<file path="src/rtl/aes128_type_pkg.sv">
// rtl/aes128_type_pkg.sv - shared AES-128 types and register-interface constants
//
// Purpose: operation mode type, register word addresses, CTRL/STATUS bit
// positions and the register-interface FSM state type.
// Ports: none (package).
package aes128_type_pkg;

  typedef enum logic [1:0] {
    MODE_ENC = 2'd0,
    MODE_DEC = 2'd1
  } mode_t;

  // Word addresses of the register map
  localparam int unsigned RI_ADDR_KEY0    = 0;
  localparam int unsigned RI_ADDR_DATA0   = 4;
  localparam int unsigned RI_ADDR_CTRL    = 8;
  localparam int unsigned RI_ADDR_STATUS  = 9;
  localparam int unsigned RI_ADDR_RESULT0 = 10;
  localparam int unsigned RI_ADDR_RESULT3 = 13;

  // CTRL bit positions
  localparam int unsigned CTRL_START_BIT  = 0;
  localparam int unsigned CTRL_OP_LSB     = 1;
  localparam int unsigned CTRL_IRQ_EN_BIT = 3;

  // STATUS bit positions
  localparam int unsigned STATUS_BUSY_BIT = 0;
  localparam int unsigned STATUS_DONE_BIT = 1;
  localparam int unsigned STATUS_ERR_BIT  = 2;

  typedef enum logic [1:0] {
    RI_IDLE  = 2'd0,
    RI_ISSUE = 2'd1,
    RI_RUN   = 2'd2
  } reg_if_state_t;

endpackage

</file>
<file path="src/rtl/aes128_reg_if.sv">
// rtl/aes128_reg_if.sv - CPU register block and start/done handshake for the AES-128 engine
//
// Purpose: collects key, data and opcode from 32-bit writes, issues a
// one-cycle start to the engine, captures the result with a sticky done
// flag and optional level interrupt, and serves reads with 1-cycle latency.
// Ports:
//   clk_i, rst_i            clock, asynchronous active-high reset
//   addr_i, wdata_i         word address and write data
//   wr_en_i, rd_en_i        write / read strobes
//   rdata_o, rvalid_o       registered read data and its valid pulse
//   irq_o                   registered level interrupt (done & irq_en)
//   start_o, op_o           start pulse and operation to the engine
//   key_o, data_o           128-bit key and input block (word n at [32n+31:32n])
//   ready_i, valid_i        engine idle / result valid (level)
//   result_i                engine result
module aes128_reg_if
  import aes128_type_pkg::*;
#(
  parameter int ADDR_W = 4
) (
  input  logic              clk_i,
  input  logic              rst_i,
  input  logic [ADDR_W-1:0] addr_i,
  input  logic [31:0]       wdata_i,
  input  logic              wr_en_i,
  input  logic              rd_en_i,
  output logic [31:0]       rdata_o,
  output logic              rvalid_o,
  output logic              irq_o,
  output logic              start_o,
  output logic [1:0]        op_o,
  output logic [127:0]      key_o,
  output logic [127:0]      data_o,
  input  logic              ready_i,
  input  logic              valid_i,
  input  logic [127:0]      result_i
);

  reg_if_state_t    state_q;
  logic [3:0][31:0] key_q, data_q, result_q;
  mode_t            op_q;
  logic             irq_en_q, done_q, done_d, err_q, err_d;
  logic             valid_q, irq_q, rvalid_q;
  logic [31:0]      rdata_q, rd_mux;

  logic       busy, complete, start_req, cfg_wr;
  logic       hit_key, hit_data, hit_ctrl, hit_status, hit_result;
  logic [1:0] res_idx;

  // Address decode
  assign hit_key    = (addr_i <  ADDR_W'(RI_ADDR_DATA0));
  assign hit_data   = (addr_i >= ADDR_W'(RI_ADDR_DATA0)) && (addr_i < ADDR_W'(RI_ADDR_CTRL));
  assign hit_ctrl   = (addr_i == ADDR_W'(RI_ADDR_CTRL));
  assign hit_status = (addr_i == ADDR_W'(RI_ADDR_STATUS));
  assign hit_result = (addr_i >= ADDR_W'(RI_ADDR_RESULT0)) && (addr_i <= ADDR_W'(RI_ADDR_RESULT3));
  // RESULT0 sits at 10, so the word index is the low two address bits minus 2 (mod 4)
  assign res_idx    = addr_i[1:0] - 2'd2;

  assign busy      = (state_q != RI_IDLE);
  assign cfg_wr    = wr_en_i && (hit_key || hit_data || hit_ctrl);
  assign start_req = !busy && wr_en_i && hit_ctrl && wdata_i[CTRL_START_BIT];
  assign complete  = (state_q == RI_RUN) && valid_i && !valid_q;

  // Sticky flags: a completion outranks a same-cycle write-1-to-clear
  always_comb begin
    done_d = done_q;
    if (wr_en_i && hit_status && wdata_i[STATUS_DONE_BIT]) done_d = 1'b0;
    if (start_req) done_d = 1'b0;
    if (complete)  done_d = 1'b1;

    err_d = err_q;
    if (wr_en_i && hit_status && wdata_i[STATUS_ERR_BIT]) err_d = 1'b0;
    if (busy && cfg_wr) err_d = 1'b1;
  end

  always_comb begin
    rd_mux = '0;
    if (hit_key) begin
      rd_mux = key_q[addr_i[1:0]];
    end else if (hit_data) begin
      rd_mux = data_q[addr_i[1:0]];
    end else if (hit_ctrl) begin
      rd_mux[CTRL_IRQ_EN_BIT]    = irq_en_q;
      rd_mux[CTRL_OP_LSB +: 2]   = op_q;
    end else if (hit_status) begin
      rd_mux[STATUS_BUSY_BIT] = busy;
      rd_mux[STATUS_DONE_BIT] = done_q;
      rd_mux[STATUS_ERR_BIT]  = err_q;
    end else if (hit_result) begin
      rd_mux = result_q[res_idx];
    end
  end

  always_ff @(posedge clk_i or posedge rst_i) begin
    if (rst_i) begin
      state_q  <= RI_IDLE;
      key_q    <= '0;
      data_q   <= '0;
      result_q <= '0;
      op_q     <= MODE_ENC;
      irq_en_q <= 1'b0;
      done_q   <= 1'b0;
      err_q    <= 1'b0;
      valid_q  <= 1'b0;
      irq_q    <= 1'b0;
      rdata_q  <= '0;
      rvalid_q <= 1'b0;
    end else begin
      valid_q  <= valid_i;
      done_q   <= done_d;
      err_q    <= err_d;
      irq_q    <= done_q & irq_en_q;
      rvalid_q <= rd_en_i;
      if (rd_en_i) rdata_q <= rd_mux;

      // Configuration is frozen while the engine owns it
      if (wr_en_i && !busy) begin
        if (hit_key)  key_q[addr_i[1:0]]  <= wdata_i;
        if (hit_data) data_q[addr_i[1:0]] <= wdata_i;
        if (hit_ctrl) begin
          op_q     <= mode_t'(wdata_i[CTRL_OP_LSB +: 2]);
          irq_en_q <= wdata_i[CTRL_IRQ_EN_BIT];
        end
      end

      case (state_q)
        RI_IDLE:  if (start_req) state_q <= RI_ISSUE;
        RI_ISSUE: if (ready_i)   state_q <= RI_RUN;
        RI_RUN: begin
          if (complete) begin
            result_q <= result_i;
            state_q  <= RI_IDLE;
          end
        end
        default:  state_q <= RI_IDLE;
      endcase
    end
  end

  // Combinational so the pulse lands in the exact cycle the engine is ready
  assign start_o  = (state_q == RI_ISSUE) && ready_i;
  assign op_o     = op_q;
  assign key_o    = key_q;
  assign data_o   = data_q;
  assign rdata_o  = rdata_q;
  assign rvalid_o = rvalid_q;
  assign irq_o    = irq_q;

endmodule

</file>
<file path="config.mk">
export PLATFORM = asap7
export DESIGN_NAME = aes128_reg_if
export DESIGN_NICKNAME = d
export VERILOG_FILES = /design/src/rtl/aes128_type_pkg.sv /design/src/rtl/aes128_reg_if.sv
export SDC_FILE = /design/constraint.sdc
export NUM_CORES = 1
export LEC_CHECK = 0
export BUFFER_PORTS_ARGS = -buffer_cell BUFx2_ASAP7_75t_R
export CORE_UTILIZATION = 50
export CORNER = TC
export CTS_CLUSTER_SIZE = 25
export DETAILED_ROUTE_END_ITERATION = 7
export PLACE_DENSITY_LB_ADDON = 0.12
export SLEW_MARGIN = 20
export SYNTH_ARGS = -nofsm -noshare
export SYNTH_HDL_FRONTEND = slang
export SYNTH_SLANG_ARGS = --single-unit
</file>
<file path="constraint.sdc">
# times in ps, capacitances in fF
create_clock -name clk_i -period 2160 [get_ports clk_i]
set_input_delay 0 -clock clk_i [delete_from_list [all_inputs] [get_ports clk_i]]
set_output_delay 0 -clock clk_i [all_outputs]
set_load 1 [all_outputs]
</file>
Word level (Yosys, flattened, before mapping) --
Index checks and enable logic that the tools add are counted.
Cells by class: bitwise logic cells 1, equality and inequality tests 7, magnitude comparators 8, add/subtract/negate cells 1, muxes and demuxes 27, reductions and logical operators 27
Operators by type and width (count):
- $bwmux 128 | 2
- $mux 32 | 7
- $bmux 32 s2 | 3
- $demux 32 s2 | 1
- $mux 29 | 1
- $mux 28 | 1
- $logic_and 1x1->1 | 14
- $eq 4x4->1 const B | 2
- $reduce_and 2->1 | 4
- $lt 2x3->1 const B | 2
- $mux 1 | 6
- $mux 2 | 3
- $mux 3 | 2
- $ne 2x2->1 const B | 3
- $pmux 2 s3 | 1
- $ge 4x3->1 const B | 1
- $ge 4x4->1 const B | 1
- $le 4x4->1 const B | 1
- $lt 4x3->1 const B | 1
- $lt 4x4->1 const B | 1
- $reduce_bool 2->1 | 2
- $reduce_and 3->1 | 1
- $reduce_bool 3->1 | 1
- $eq 2x1->1 const B | 1
- other kinds (7) | 9
Word-level totals: input port bits 170, register bits 426, logic and storage cells 92

Depth between registers and ports, before layout --
Gate-level depths: netlist (run 1).
depth in word-level cells 8, gate-level depth with buffers 8

Worst setup path before layout (run 1) --
Ideal clock, no wire load.
path kind register to register, start register state_q[1], end register data_q (netlist bit data_o[103]), arrival time 263.0 ps, setup slack 1878.2 ps, stages on the path, launching flop included 8, buffers on the path 2, data required time 2141.2 ps, cells stage by stage DFFASRHQNx1 -> AND3x4 -> AND3x1 -> BUFx3 -> NAND3x2 -> BUFx3 -> NAND2x1 -> OA21x2
On the way: word-level cells in the longest chain between the ends 4
RTL lines:
- start, declared | RTL line aes128_reg_if.sv:39 | reg_if_state_t state_q;
- start signal, assigned | RTL line aes128_reg_if.sv:96 | state_q <= RI_IDLE;
- start signal, assigned | RTL line aes128_reg_if.sv:127 | RI_IDLE: if (start_req) state_q <= RI_ISSUE;
- start signal, assigned | RTL line aes128_reg_if.sv:128 | RI_ISSUE: if (ready_i) state_q <= RI_RUN;
- $reduce_bool 2->1 | RTL line aes128_reg_if.sv:59 | assign busy = (state_q != RI_IDLE);
- $logic_not 1->1 | RTL line aes128_reg_if.sv:117 | if (wr_en_i && !busy) begin
- $logic_and 1x1->1 | RTL line aes128_reg_if.sv:117
- $reduce_and 2->1 (no line)
- end signal, assigned by index | RTL line aes128_reg_if.sv:119 | if (hit_data) data_q[addr_i[1:0]] <= wdata_i;
- end, declared | RTL line aes128_reg_if.sv:40 | logic [3:0][31:0] key_q, data_q, result_q;
Every way passes these cells. A chain may end at the register's enable or synchronous reset.

Final worst setup path (run 1) --
start register state_q[0], end register result_q[45] in the netlist's numbering
On the way: word-level cells in the longest chain between the ends 4
RTL lines:
- $eq 2x2->1 * | RTL line aes128_reg_if.sv:62, aes128_reg_if.sv:126
- $logic_and 1x1->1 (2 in a row) | RTL line aes128_reg_if.sv:62 | assign complete = (state_q == RI_RUN) && valid_i && !valid_q;
- $reduce_and 2->1 (no line) *
- end signal, assigned | RTL line aes128_reg_if.sv:131 | result_q <= result_i;
- end, declared | RTL line aes128_reg_if.sv:40
Mark *: on every way between the ends. The rest lies on a longest branch, timed or not.

==> results of run 1 <==
## cell families after synthesis
family	share of synthesized area [%]
compound gates	23.4
simple gates	17.5
buf+inv	9.27
flops	49.7
xor+xnor	0.0494
other cells	0.0135
## registers in the layout (all words and copies together) (netlist names)
signal    cells
data_o      128
state_q       2
irq_en_q      1
result_q    128
valid_q       1
irq_o         1
rdata_o      32
err_q         1
rvalid_o      1
key_o       128
op_o          2
done_q        1
## per-stage QoR
| stage | utilization (%) | std cells |
|---|---|---|
| after detailed placement | 57.6 | 3278 |
| after global placement | 57.5 | 3274 |
| after global routing | 68.8 | 4160 |
| after floorplan | - | 2720 |
| final | 68.8 | 4160 |
| after CTS | 66.6 | 3987 |
## power by group
group	leakage [nW]	switching (mW)	total (mW)	internal, mW
clock network	14.6	0.0883	0.173	0.0851
logic	229	0.125	0.296	0.171
registers	82.0	0.0471	0.339	0.292
total	326	0.260	0.809	0.548
## synthesized netlist by cell type, drive strengths merged
cell type    n  share of area [%]
AO221        4               0.18
NOR2         6               0.16
AND2         7               0.19
AND3        11               0.33
TIEHI        1              0.013
OR5          1              0.036
NAND3        3               0.27
OA211      157                5.6
OAI21       33                1.2
OR2         34               0.92
AO21        97                2.7
NAND2      514                 14
XOR2         1              0.049
OA21       399                 13
OR4          3              0.094
OA22         1              0.045
OR3         60                1.6
INV        336                4.5
AND4         1              0.031
BUF        169                4.7
AO32        31                1.1
DFFASRHQN  426                 50
## worst paths after layout
| check | start | endpoint | slack (ps) | depth (start not counted) |
|---|---|---|---|---|
| min | rst_i | rdata_o[29] | 3 | 7 |
| min reg2reg | irq_en_q | irq_o | 55 | 1 |
| max | state_q[0] | result_q[45] | 1589 | 7 |
| min in group clk_i | wdata_i[9] | key_o[41] | 4 | 6 |
| max in group asynchronous | rst_i | data_o[79] | 1968 | 8 |
| max reg2reg | state_q[0] | result_q[45] | 1589 | 7 |
## cell type report
type	instances	area share, %
Tap cell	236	1.55
Tie cell	426	4.20
Multi-Input combinational cell	1363	30.0
Inverter	336	3.34
Clock inverter	15	0.352
Clock buffer	29	1.88
Timing Repair Buffer	1329	22.3
Sequential cell	426	36.4
## metal layers
layer	wire (um)	share of wire, %	GRT usage (%)	vias to the layer above
M1	-	-	-	10223
M5	409	3.9	2.74	4
M7	0	0	0	-
M6	3	0.029	0	0
M2	3160	30	34.3	15894
M3	5370	51	32.4	2680
M4	1490	14	4.65	431
## worst min-delay path, cell delays in order
cell                delay (ps)
BUFx2_ASAP7_75t_R           15
BUFx2_ASAP7_75t_R           17
BUFx2_ASAP7_75t_R           17
BUFx2_ASAP7_75t_R           17
BUFx2_ASAP7_75t_R           20
INVx4_ASAP7_75t_R           12
BUFx6f_ASAP7_75t_R          38
## cell usage in the layout, fill, tap and decap left out, types with 2 or more instances in the layout
cell                        n
BUFx2_ASAP7_75t_R        1291
OAI21x1_ASAP7_75t_R        33
OA21x2_ASAP7_75t_R        399
BUFx3_ASAP7_75t_R          24
AND2x2_ASAP7_75t_R          7
OR2x2_ASAP7_75t_R          34
AO21x2_ASAP7_75t_R         26
INVx4_ASAP7_75t_R           4
NAND2x1_ASAP7_75t_R       514
OA211x2_ASAP7_75t_R       157
DFFASRHQNx1_ASAP7_75t_R   426
BUFx8_ASAP7_75t_R           7
AND3x1_ASAP7_75t_R         10
AO221x1_ASAP7_75t_R         4
OR4x1_ASAP7_75t_R           3
INVx5_ASAP7_75t_R           4
AO32x1_ASAP7_75t_R         31
BUFx10_ASAP7_75t_R          2
NAND3x2_ASAP7_75t_R         3
OR3x1_ASAP7_75t_R          60
BUFx6f_ASAP7_75t_R          8
INVx3_ASAP7_75t_R           8
NOR2x1_ASAP7_75t_R          6
TIEHIx1_ASAP7_75t_R       426
BUFx16f_ASAP7_75t_R        26
AO21x1_ASAP7_75t_R         71
INVx1_ASAP7_75t_R         332
==> results.yml, run 1 <==
sta:
  fin_crit_sh_pct: 26.4
  unrepaired_setup_endpoints_after_global_routing: "no"
  timing.final.setup_violations: 0
  fin_skew_ps: 11.1
  fmax_ghz: 1.75
  finalMaxSlewViolations: 0
  timing_worst_slew_pin_value_ps: 298
  timing_hold_violations_final: 0
  period_minus_ws_final_ps: 571
  fin_tns_setup_ps: 0
  setup_ws_ps: 1589
  slew-limit-headroom_pct: 6.88
  finalHoldWorstSlack_ps: 2.54
yosys:
  synth_cell_types: 30
  synth.yosys.warnings: 1
  synthesis.area_um2: 325
  ys_ff_latch: 426
  postSynthAreaPerCell_um2: 0.141
  post_synth_inst_count: 2295
  synth_sequential_area_ratio_pct: 49.7
die:
  floorplan.die.width_um: 27.5
  io-pin-count: 463
  chipHeight_um: 27.5
  placeableCoreArea_um2: 646
  die_area_um2: 755
  std_cell_rows: 94
  floorplan.initialDensity_pct: 50.3
clocking:
  total_cts_buffers: 24
  worst_skew_pair.late_latency_ps: 100
  cts_tree: "done"
  post-cts-setup-buffer-count: 0
  cts-hold-fix-buffers: 665
  cts_root_buffer: "BUFx8_ASAP7_75t_R"
  clock_path_buffers: 3
  cts_htree_levels: 1
  worst_setup_hold_path_clk_slew_ps: 18
  clock_sink_count: 426
setup_path:
  critPathMaxFanout: 115
  cp.buffers_inverters: 4
  cp.required_ps: 2237
  crit_path_cell_trace: "INVx1, OR3x1, BUFx3, BUFx6f, NAND2x1, OA21x2, BUFx2"
  cpLargestDelayFamily: "buffers and inverters"
  critPathMaxStageDelay_ps: 95
  critical_path.slowest_cell: "BUFx3_ASAP7_75t_R"
  crit_path_end_kind: "flop"
  worst-setup-path-type: "reg -> reg"
  crit_arrival_ps: 648
  crit_path_start_kind: "flop"
routing:
  drcViolationCount: 0
  vias_per_cell: 7.03
  postRouteWirelength_um: 10400
  drtPass1Iterations: 5
  detailedRoute.firstIterationViolations: 926
  average_detailed_routed_wire_length_per_instance_um: 2.51
  route.antenna.remaining_nets: 0
  num_vias: 29232
run:
  drv_cap: 0
final_layout:
  fraction_of_layout_instances_using_a_drive_strength_above_1_pct: 51.1
  register_area_um2: 161
  antennaDiodeCount: 0
  multi_input_comb_area_um2: 133
  filler_cell_count: 3182
  nets_final: 4076
  area_delta_synth_final_pct: 36.7
  stdcell_area_um2: 444
placed_design:
  dp_hpwl_um: 6290
  io_buffers: 462
  placedInstanceArea_um2: 372
  place_ws_ps: 1680
  final_wtd_congestion: 0.590
grt:
  globalRoute.totalOverflow: 0
  overall_fraction_of_global_route_tracks_in_use_pct: 15.1
  grt_max_degree: 116
  first_pass_grt_wire_length_um: 14600
  via_count_of_the_first_global_routing_pass: 25741
power:
  power-per-cell-area_mw_per_mm2: 1820
  total_power_mw: 0.809
  vdd_drop_max_uv: 773
  static-leakage-power_nw: 326
run_status:
  status: "complete, no violations"
worst_hold_path:
  worst_hold_path_type: "in -> async"
No activity file was read; power rests on OpenSTA's default activity.
==> run 2: changes to the inputs <==
clock period = 575 ps   (was 2160 ps; I/O delays follow)
==> run 2 against run 1 <==
Compared with the run above: the flow now finishes with violations (negative hold slack); largest cell class unchanged; count of clock-buffer cells in the layout increased by 8; first-iteration DRC count decreased by 11%; worst setup slack got worse by 1400 ps; global-route usage increased by 0.16 points; final cell count about the same.
==> results.yml, run 2 (synthesis gave the netlist of run 1 again) <==
run_status:
  status: "finished, violations left"
  violations: "negative hold slack"
die:
  chipHeight_um: 27.5
  io-pin-count: 463
  placeableCoreArea_um2: 646
  floorplan.initialDensity_pct: 50.3
  floorplan.die.width_um: 27.5
  die_area_um2: 755
  std_cell_rows: 94
clocking:
  total_cts_buffers: 24
  clock_sink_count: 426
  worst_setup_hold_path_clk_slew_ps: 17
  post-cts-setup-buffer-count: 0
  cts_root_buffer: "BUFx8_ASAP7_75t_R"
  worst_skew_pair.late_latency_ps: 98
  cts_tree: "done"
  cts_htree_levels: 1
  clock_path_buffers: 3
final_layout:
  commonest_non_fill_non_tap_cell_in_the_layout: "BUFx2_ASAP7_75t_R"
  register_area_um2: 161
  area_delta_synth_final_pct: 36.6
  fraction_of_layout_instances_using_a_drive_strength_above_1_pct: 51.1
  nets_final: 4076
  layout_common_cells: "1297 x BUFx2_ASAP7_75t_R, 514 x NAND2x1_ASAP7_75t_R, 426 x DFFASRHQNx1_ASAP7_75t_R, 426 x TIEHIx1_ASAP7_75t_R, 399 x OA21x2_ASAP7_75t_R"
  multi_input_comb_area_um2: 133
  antennaDiodeCount: 0
  final-instance-count-excl-fill: 4159
  filler_cell_count: 3122
sta:
  period_minus_ws_final_ps: 434
  timing_worst_slew_pin_value_ps: 252
  slew-limit-headroom_pct: 21.2
  setup_ws_ps: 141
  timing.final.setup_violations: 0
  finalMaxSlewViolations: 0
  fin_tns_setup_ps: 0
  fin_crit_sh_pct: 75.5
  unrepaired_setup_endpoints_after_global_routing: "no"
  fmax_ghz: 2.30
  fin_skew_ps: 11.1
  timing_hold_violations_final: 1
  finalHoldWorstSlack_ps: -1.91
grt:
  via_count_of_the_first_global_routing_pass: 25731
  grt_max_degree: 150
  first_pass_grt_wire_length_um: 14700
  overall_fraction_of_global_route_tracks_in_use_pct: 15.3
  globalRoute.totalOverflow: 0
routing:
  m2_length_um: 3170
  average_detailed_routed_wire_length_per_instance_um: 2.53
  drtPass1Iterations: 6
  postRouteWirelength_um: 10500
  vias_per_cell: 7.07
  num_vias: 29404
  drcViolationCount: 0
  m4_wirelength_um: 1540
  m3_length_um: 5350
  detailedRoute.firstIterationViolations: 822
  route.antenna.remaining_nets: 0
setup_path:
  worstSetupEndpoint: "data_o[91]"
  crit_arrival_ps: 520
  critical_path.reg2reg.startpoint: "state_q[0]"
  crit_path_end_kind: "flop"
  crit_start: "state_q[0]"
  cp.required_ps: 661
  cp.depth: 8
  crit_path_start_kind: "flop"
  rrSetupSlack_ps: 141
  crit_path_cell_trace: "AND3x4, AND3x1, BUFx6f, NAND3x2, BUFx3, NAND2x1, OA21x2, BUFx2"
  critPathMaxFanout: 36
  critical_path.slowest_cell: "NAND3x2_ASAP7_75t_R"
  reg2reg_to: "data_o[91]"
  critPathMaxStageDelay_ps: 99
  cpLargestDelayFamily: "simple AND/OR/NAND/NOR gates"
  worst-setup-path-type: "reg -> reg"
  cp.buffers_inverters: 3
  reg2regPathDepth: 8
placed_design:
  place_ws_ps: 159
  place_inst: 3280
  io_buffers: 462
  final_wtd_congestion: 0.597
  dp_hpwl_um: 6370
power:
  static-leakage-power_nw: 327
  total_power_mw: 3.04
  vdd_drop_max_uv: 3340
  power-per-cell-area_mw_per_mm2: 6850
run:
  drv_cap: 0
worst_hold_path:
  worst_hold_path_type: "in -> async"
## run 2: cell count changes in the layout (fill, tap and decap cells not counted)
cell / before / now
BUFx6f_ASAP7_75t_R: 8 / 16
BUFx3_ASAP7_75t_R: 24 / 17
BUFx2_ASAP7_75t_R: 1291 / 1297
BUFx16f_ASAP7_75t_R: 26 / 22
INVx5_ASAP7_75t_R: 4 / 0
BUFx8_ASAP7_75t_R: 7 / 10
INVx3_ASAP7_75t_R: 8 / 6
INVx4_ASAP7_75t_R: 4 / 2
BUFx10_ASAP7_75t_R: 2 / 3
BUFx24_ASAP7_75t_R: 0 / 1
CKINVDCx6p67_ASAP7_75t_R: 1 / 0
INVx11_ASAP7_75t_R: 0 / 1
INVx6_ASAP7_75t_R: 1 / 0
## run 2: tightest hold or removal path, delay by kind of cell
family	cells	cell delay, ps
buffers and inverters	6	130
## run 2: repair_timing
item                                    CTS  global route
endpoints found under the setup margin    0             0
endpoints found under the hold margin   501            84
hold buffers                            665           168
## run 2: per-layer routing
layer | vias up | global-route usage, %
M4 | 410 | 4.45
M5 | 2 | 3.28
M2 | 15953 | 34.6
M7 | - | 0
M3 | 2816 | 32.5
M1 | 10223 | -
M6 | 0 | 0
## run 2: per-stage QoR
| step | utilization (%) | area (um2) |
|---|---|---|
| floorplan | - | 343 |
| global placement | 57.6 | 372 |
| detailed placement | 57.7 | 372 |
| CTS | 66.7 | 431 |
| global route | 68.7 | 444 |
| finish | 68.7 | 444 |
## run 2: power breakdown
group	total, mW	internal (mW)	leakage (nW)	switching [mW]
Clock	0.650	0.336	14.6	0.315
Combinational	1.11	0.643	230	0.471
Sequential	1.28	1.10	82.0	0.178
## run 2: area by class of cell
| cell class | count | share of cell area, % |
|---|---|---|
| clock buffer | 37 | 2.08 |
| timing repair buffer | 1329 | 22.3 |
| tie | 426 | 4.20 |
| multi-input combinational | 1363 | 30.0 |
| clock inverter | 6 | 0.102 |
| sequential | 426 | 36.4 |
| tap | 236 | 1.55 |
| inverter | 336 | 3.37 |
## run 2: worst min path at each step
stage                             from             to  slack [ps]
after detailed placement       valid_i        valid_q           9
after global placement         valid_i        valid_q           9
final                            rst_i    data_o[124]          -2
after floorplan                rd_en_i       rvalid_o         -10
after CTS                 result_i[63]   result_q[63]         -28
after global routing             rst_i  result_q[121]           2
==> run 3: changes to the inputs <==
clock period = 425 ps   (was 575 ps; I/O delays follow)
==> run 3 against run 2 <==
Compared with the run above: the run now ends clean; register-to-register slack got worse by 120 ps; sequential share of layout area fell by 0.26 points; critical endpoint is now result_q[41]; clock skew rose by 1.2 ps; largest cell class unchanged; cell area rose by 0.73%; die area did not move; final cell count rose by 0.55%.
==> results.yml, run 3 (synthesis gave the netlist of run 1 again) <==
grt:
  first_pass_grt_wire_length_um: 14800
  via_count_of_the_first_global_routing_pass: 25642
  overall_fraction_of_global_route_tracks_in_use_pct: 15.5
  globalRoute.totalOverflow: 0
  grt_max_degree: 150
sta:
  fin_skew_ps: 12.2
  timing.final.setup_violations: 0
  setup_ws_ps: 23.0
  fin_tns_setup_ps: 0
  finalMaxSlewViolations: 0
  timing_worst_slew_pin_value_ps: 303
  unrepaired_setup_endpoints_after_global_routing: "no"
  slew-limit-headroom_pct: 5.35
  fin_crit_sh_pct: 94.6
  period_minus_ws_final_ps: 402
  timing_hold_violations_final: 0
  fmax_ghz: 2.49
  finalHoldWorstSlack_ps: 5.78
setup_path:
  critPathMaxStageDelay_ps: 78
  reg2regPathDepth: 6
  crit_arrival_ps: 481
  crit_path_start_kind: "flop"
  worst-setup-path-type: "reg -> reg"
  cp.required_ps: 504
  cp.depth: 6
  cpLargestDelayFamily: "simple AND/OR/NAND/NOR gates"
  crit_path_end_kind: "flop"
  cp.buffers_inverters: 3
  critPathMaxFanout: 105
  crit_path_cell_trace: "INVx1, OR3x1, BUFx10, NAND2x1, OA21x2, BUFx2"
  critical_path.slowest_cell: "DFFASRHQNx1_ASAP7_75t_R"
clocking:
  cts_htree_levels: 1
  cts_root_buffer: "BUFx8_ASAP7_75t_R"
  total_cts_buffers: 24
  clock_path_buffers: 3
  worst_skew_pair.late_latency_ps: 99
  worst_setup_hold_path_clk_slew_ps: 23
  clock_sink_count: 426
  cts_tree: "done"
routing:
  detailedRoute.firstIterationViolations: 798
  drtPass1Iterations: 4
  num_vias: 29746
  postRouteWirelength_um: 10700
  average_detailed_routed_wire_length_per_instance_um: 2.56
  vias_per_cell: 7.11
  drcViolationCount: 0
  route.antenna.remaining_nets: 0
final_layout:
  antennaDiodeCount: 0
  final-instance-count-excl-fill: 4182
  area_delta_synth_final_pct: 37.6
  stdcell_area_um2: 447
  commonest_non_fill_non_tap_cell_in_the_layout: "BUFx2_ASAP7_75t_R"
  fraction_of_layout_instances_using_a_drive_strength_above_1_pct: 51.4
  filler_cell_count: 3217
  nets_final: 4099
  layout_common_cells: "1300 x BUFx2_ASAP7_75t_R, 514 x NAND2x1_ASAP7_75t_R, 426 x DFFASRHQNx1_ASAP7_75t_R, 426 x TIEHIx1_ASAP7_75t_R, 399 x OA21x2_ASAP7_75t_R"
  utilization_pct: 69.2
worst_hold_path:
  worst_hold_path.num_cells: 7
  worst_hold_path_type: "in -> reg"
placed_design:
  place_ws_ps: 65.1
  final_wtd_congestion: 0.600
  placedInstanceArea_um2: 375
  place_inst: 3303
  dp_hpwl_um: 6550
  io_buffers: 462
die:
  std_cell_rows: 94
  die_area_um2: 755
  floorplan.die.width_um: 27.5
  floorplan.initialDensity_pct: 50.3
  io-pin-count: 463
  placeableCoreArea_um2: 646
  chipHeight_um: 27.5
power:
  power-per-cell-area_mw_per_mm2: 9300
  total_power_mw: 4.15
  static-leakage-power_nw: 332
  vdd_drop_max_uv: 4700
run_status:
  status: "complete, no violations"
run:
  drv_cap: 0
-- run 3: changes by cell type in the layout (fill, tap and decap cells not counted), sizes merged --
cell / delta
INV: -5
BUF: +28
-- run 3: what timing repair did --
item                      in CTS  in global routing
hold endpoints to repair     554                 82
hold buffers                 670                164
setup buffers                  0                  0
-- run 3: final cells by class --
class,count,area [um2],area share [%]
multi-input cells,1363,133,29.8
clock buffers,42,9.99,2.23
clock inverters,1,0.0729,0.0163
repair buffers,1352,102,22.8
well taps,236,6.88,1.54
tie cells,426,18.6,4.17
inverters,336,14.9,3.34
flip-flops and latches,426,161,36.1
-- run 3: worst min-delay path: stages --
cell	delay [ps]
BUFx2_ASAP7_75t_R	15
BUFx2_ASAP7_75t_R	17
BUFx2_ASAP7_75t_R	17
BUFx2_ASAP7_75t_R	18
BUFx2_ASAP7_75t_R	17
OA21x2_ASAP7_75t_R	22
BUFx2_ASAP7_75t_R	17
-- run 3: report_power, final --
part | internal (mW) | total (mW) | switching [mW]
Sequential | 1.49 | 1.73 | 0.246
Clock | 0.484 | 0.907 | 0.423
Combinational | 0.874 | 1.52 | 0.641
Total | 2.84 | 4.15 | 1.31
-- run 3: path summary, 6_finish.rpt --
kind                                end        start  slack [ps]
setup / recovery           result_q[41]   state_q[0]          23
hold / removal              result_q[4]  result_i[4]           6
setup reg to reg           result_q[41]   state_q[0]          23
hold reg to reg                   irq_o     irq_en_q          56
max in group asynchronous  result_q[97]        rst_i         214
min in group asynchronous     key_o[20]        rst_i          12
-- run 3: per-layer routing --
metal / global-route usage [%] / share of wire (%) / routed length [um] / up-vias
M1: - / - / - / 10269
M3: 32.4 / 51 / 5410 / 2797
M7: 0 / 0 / 0 / -
M6: 0 / 0.037 / 4 / 0
M2: 35.1 / 31 / 3270 / 16238
M4: 4.65 / 14 / 1490 / 434
M5: 3.73 / 4.8 / 517 / 8
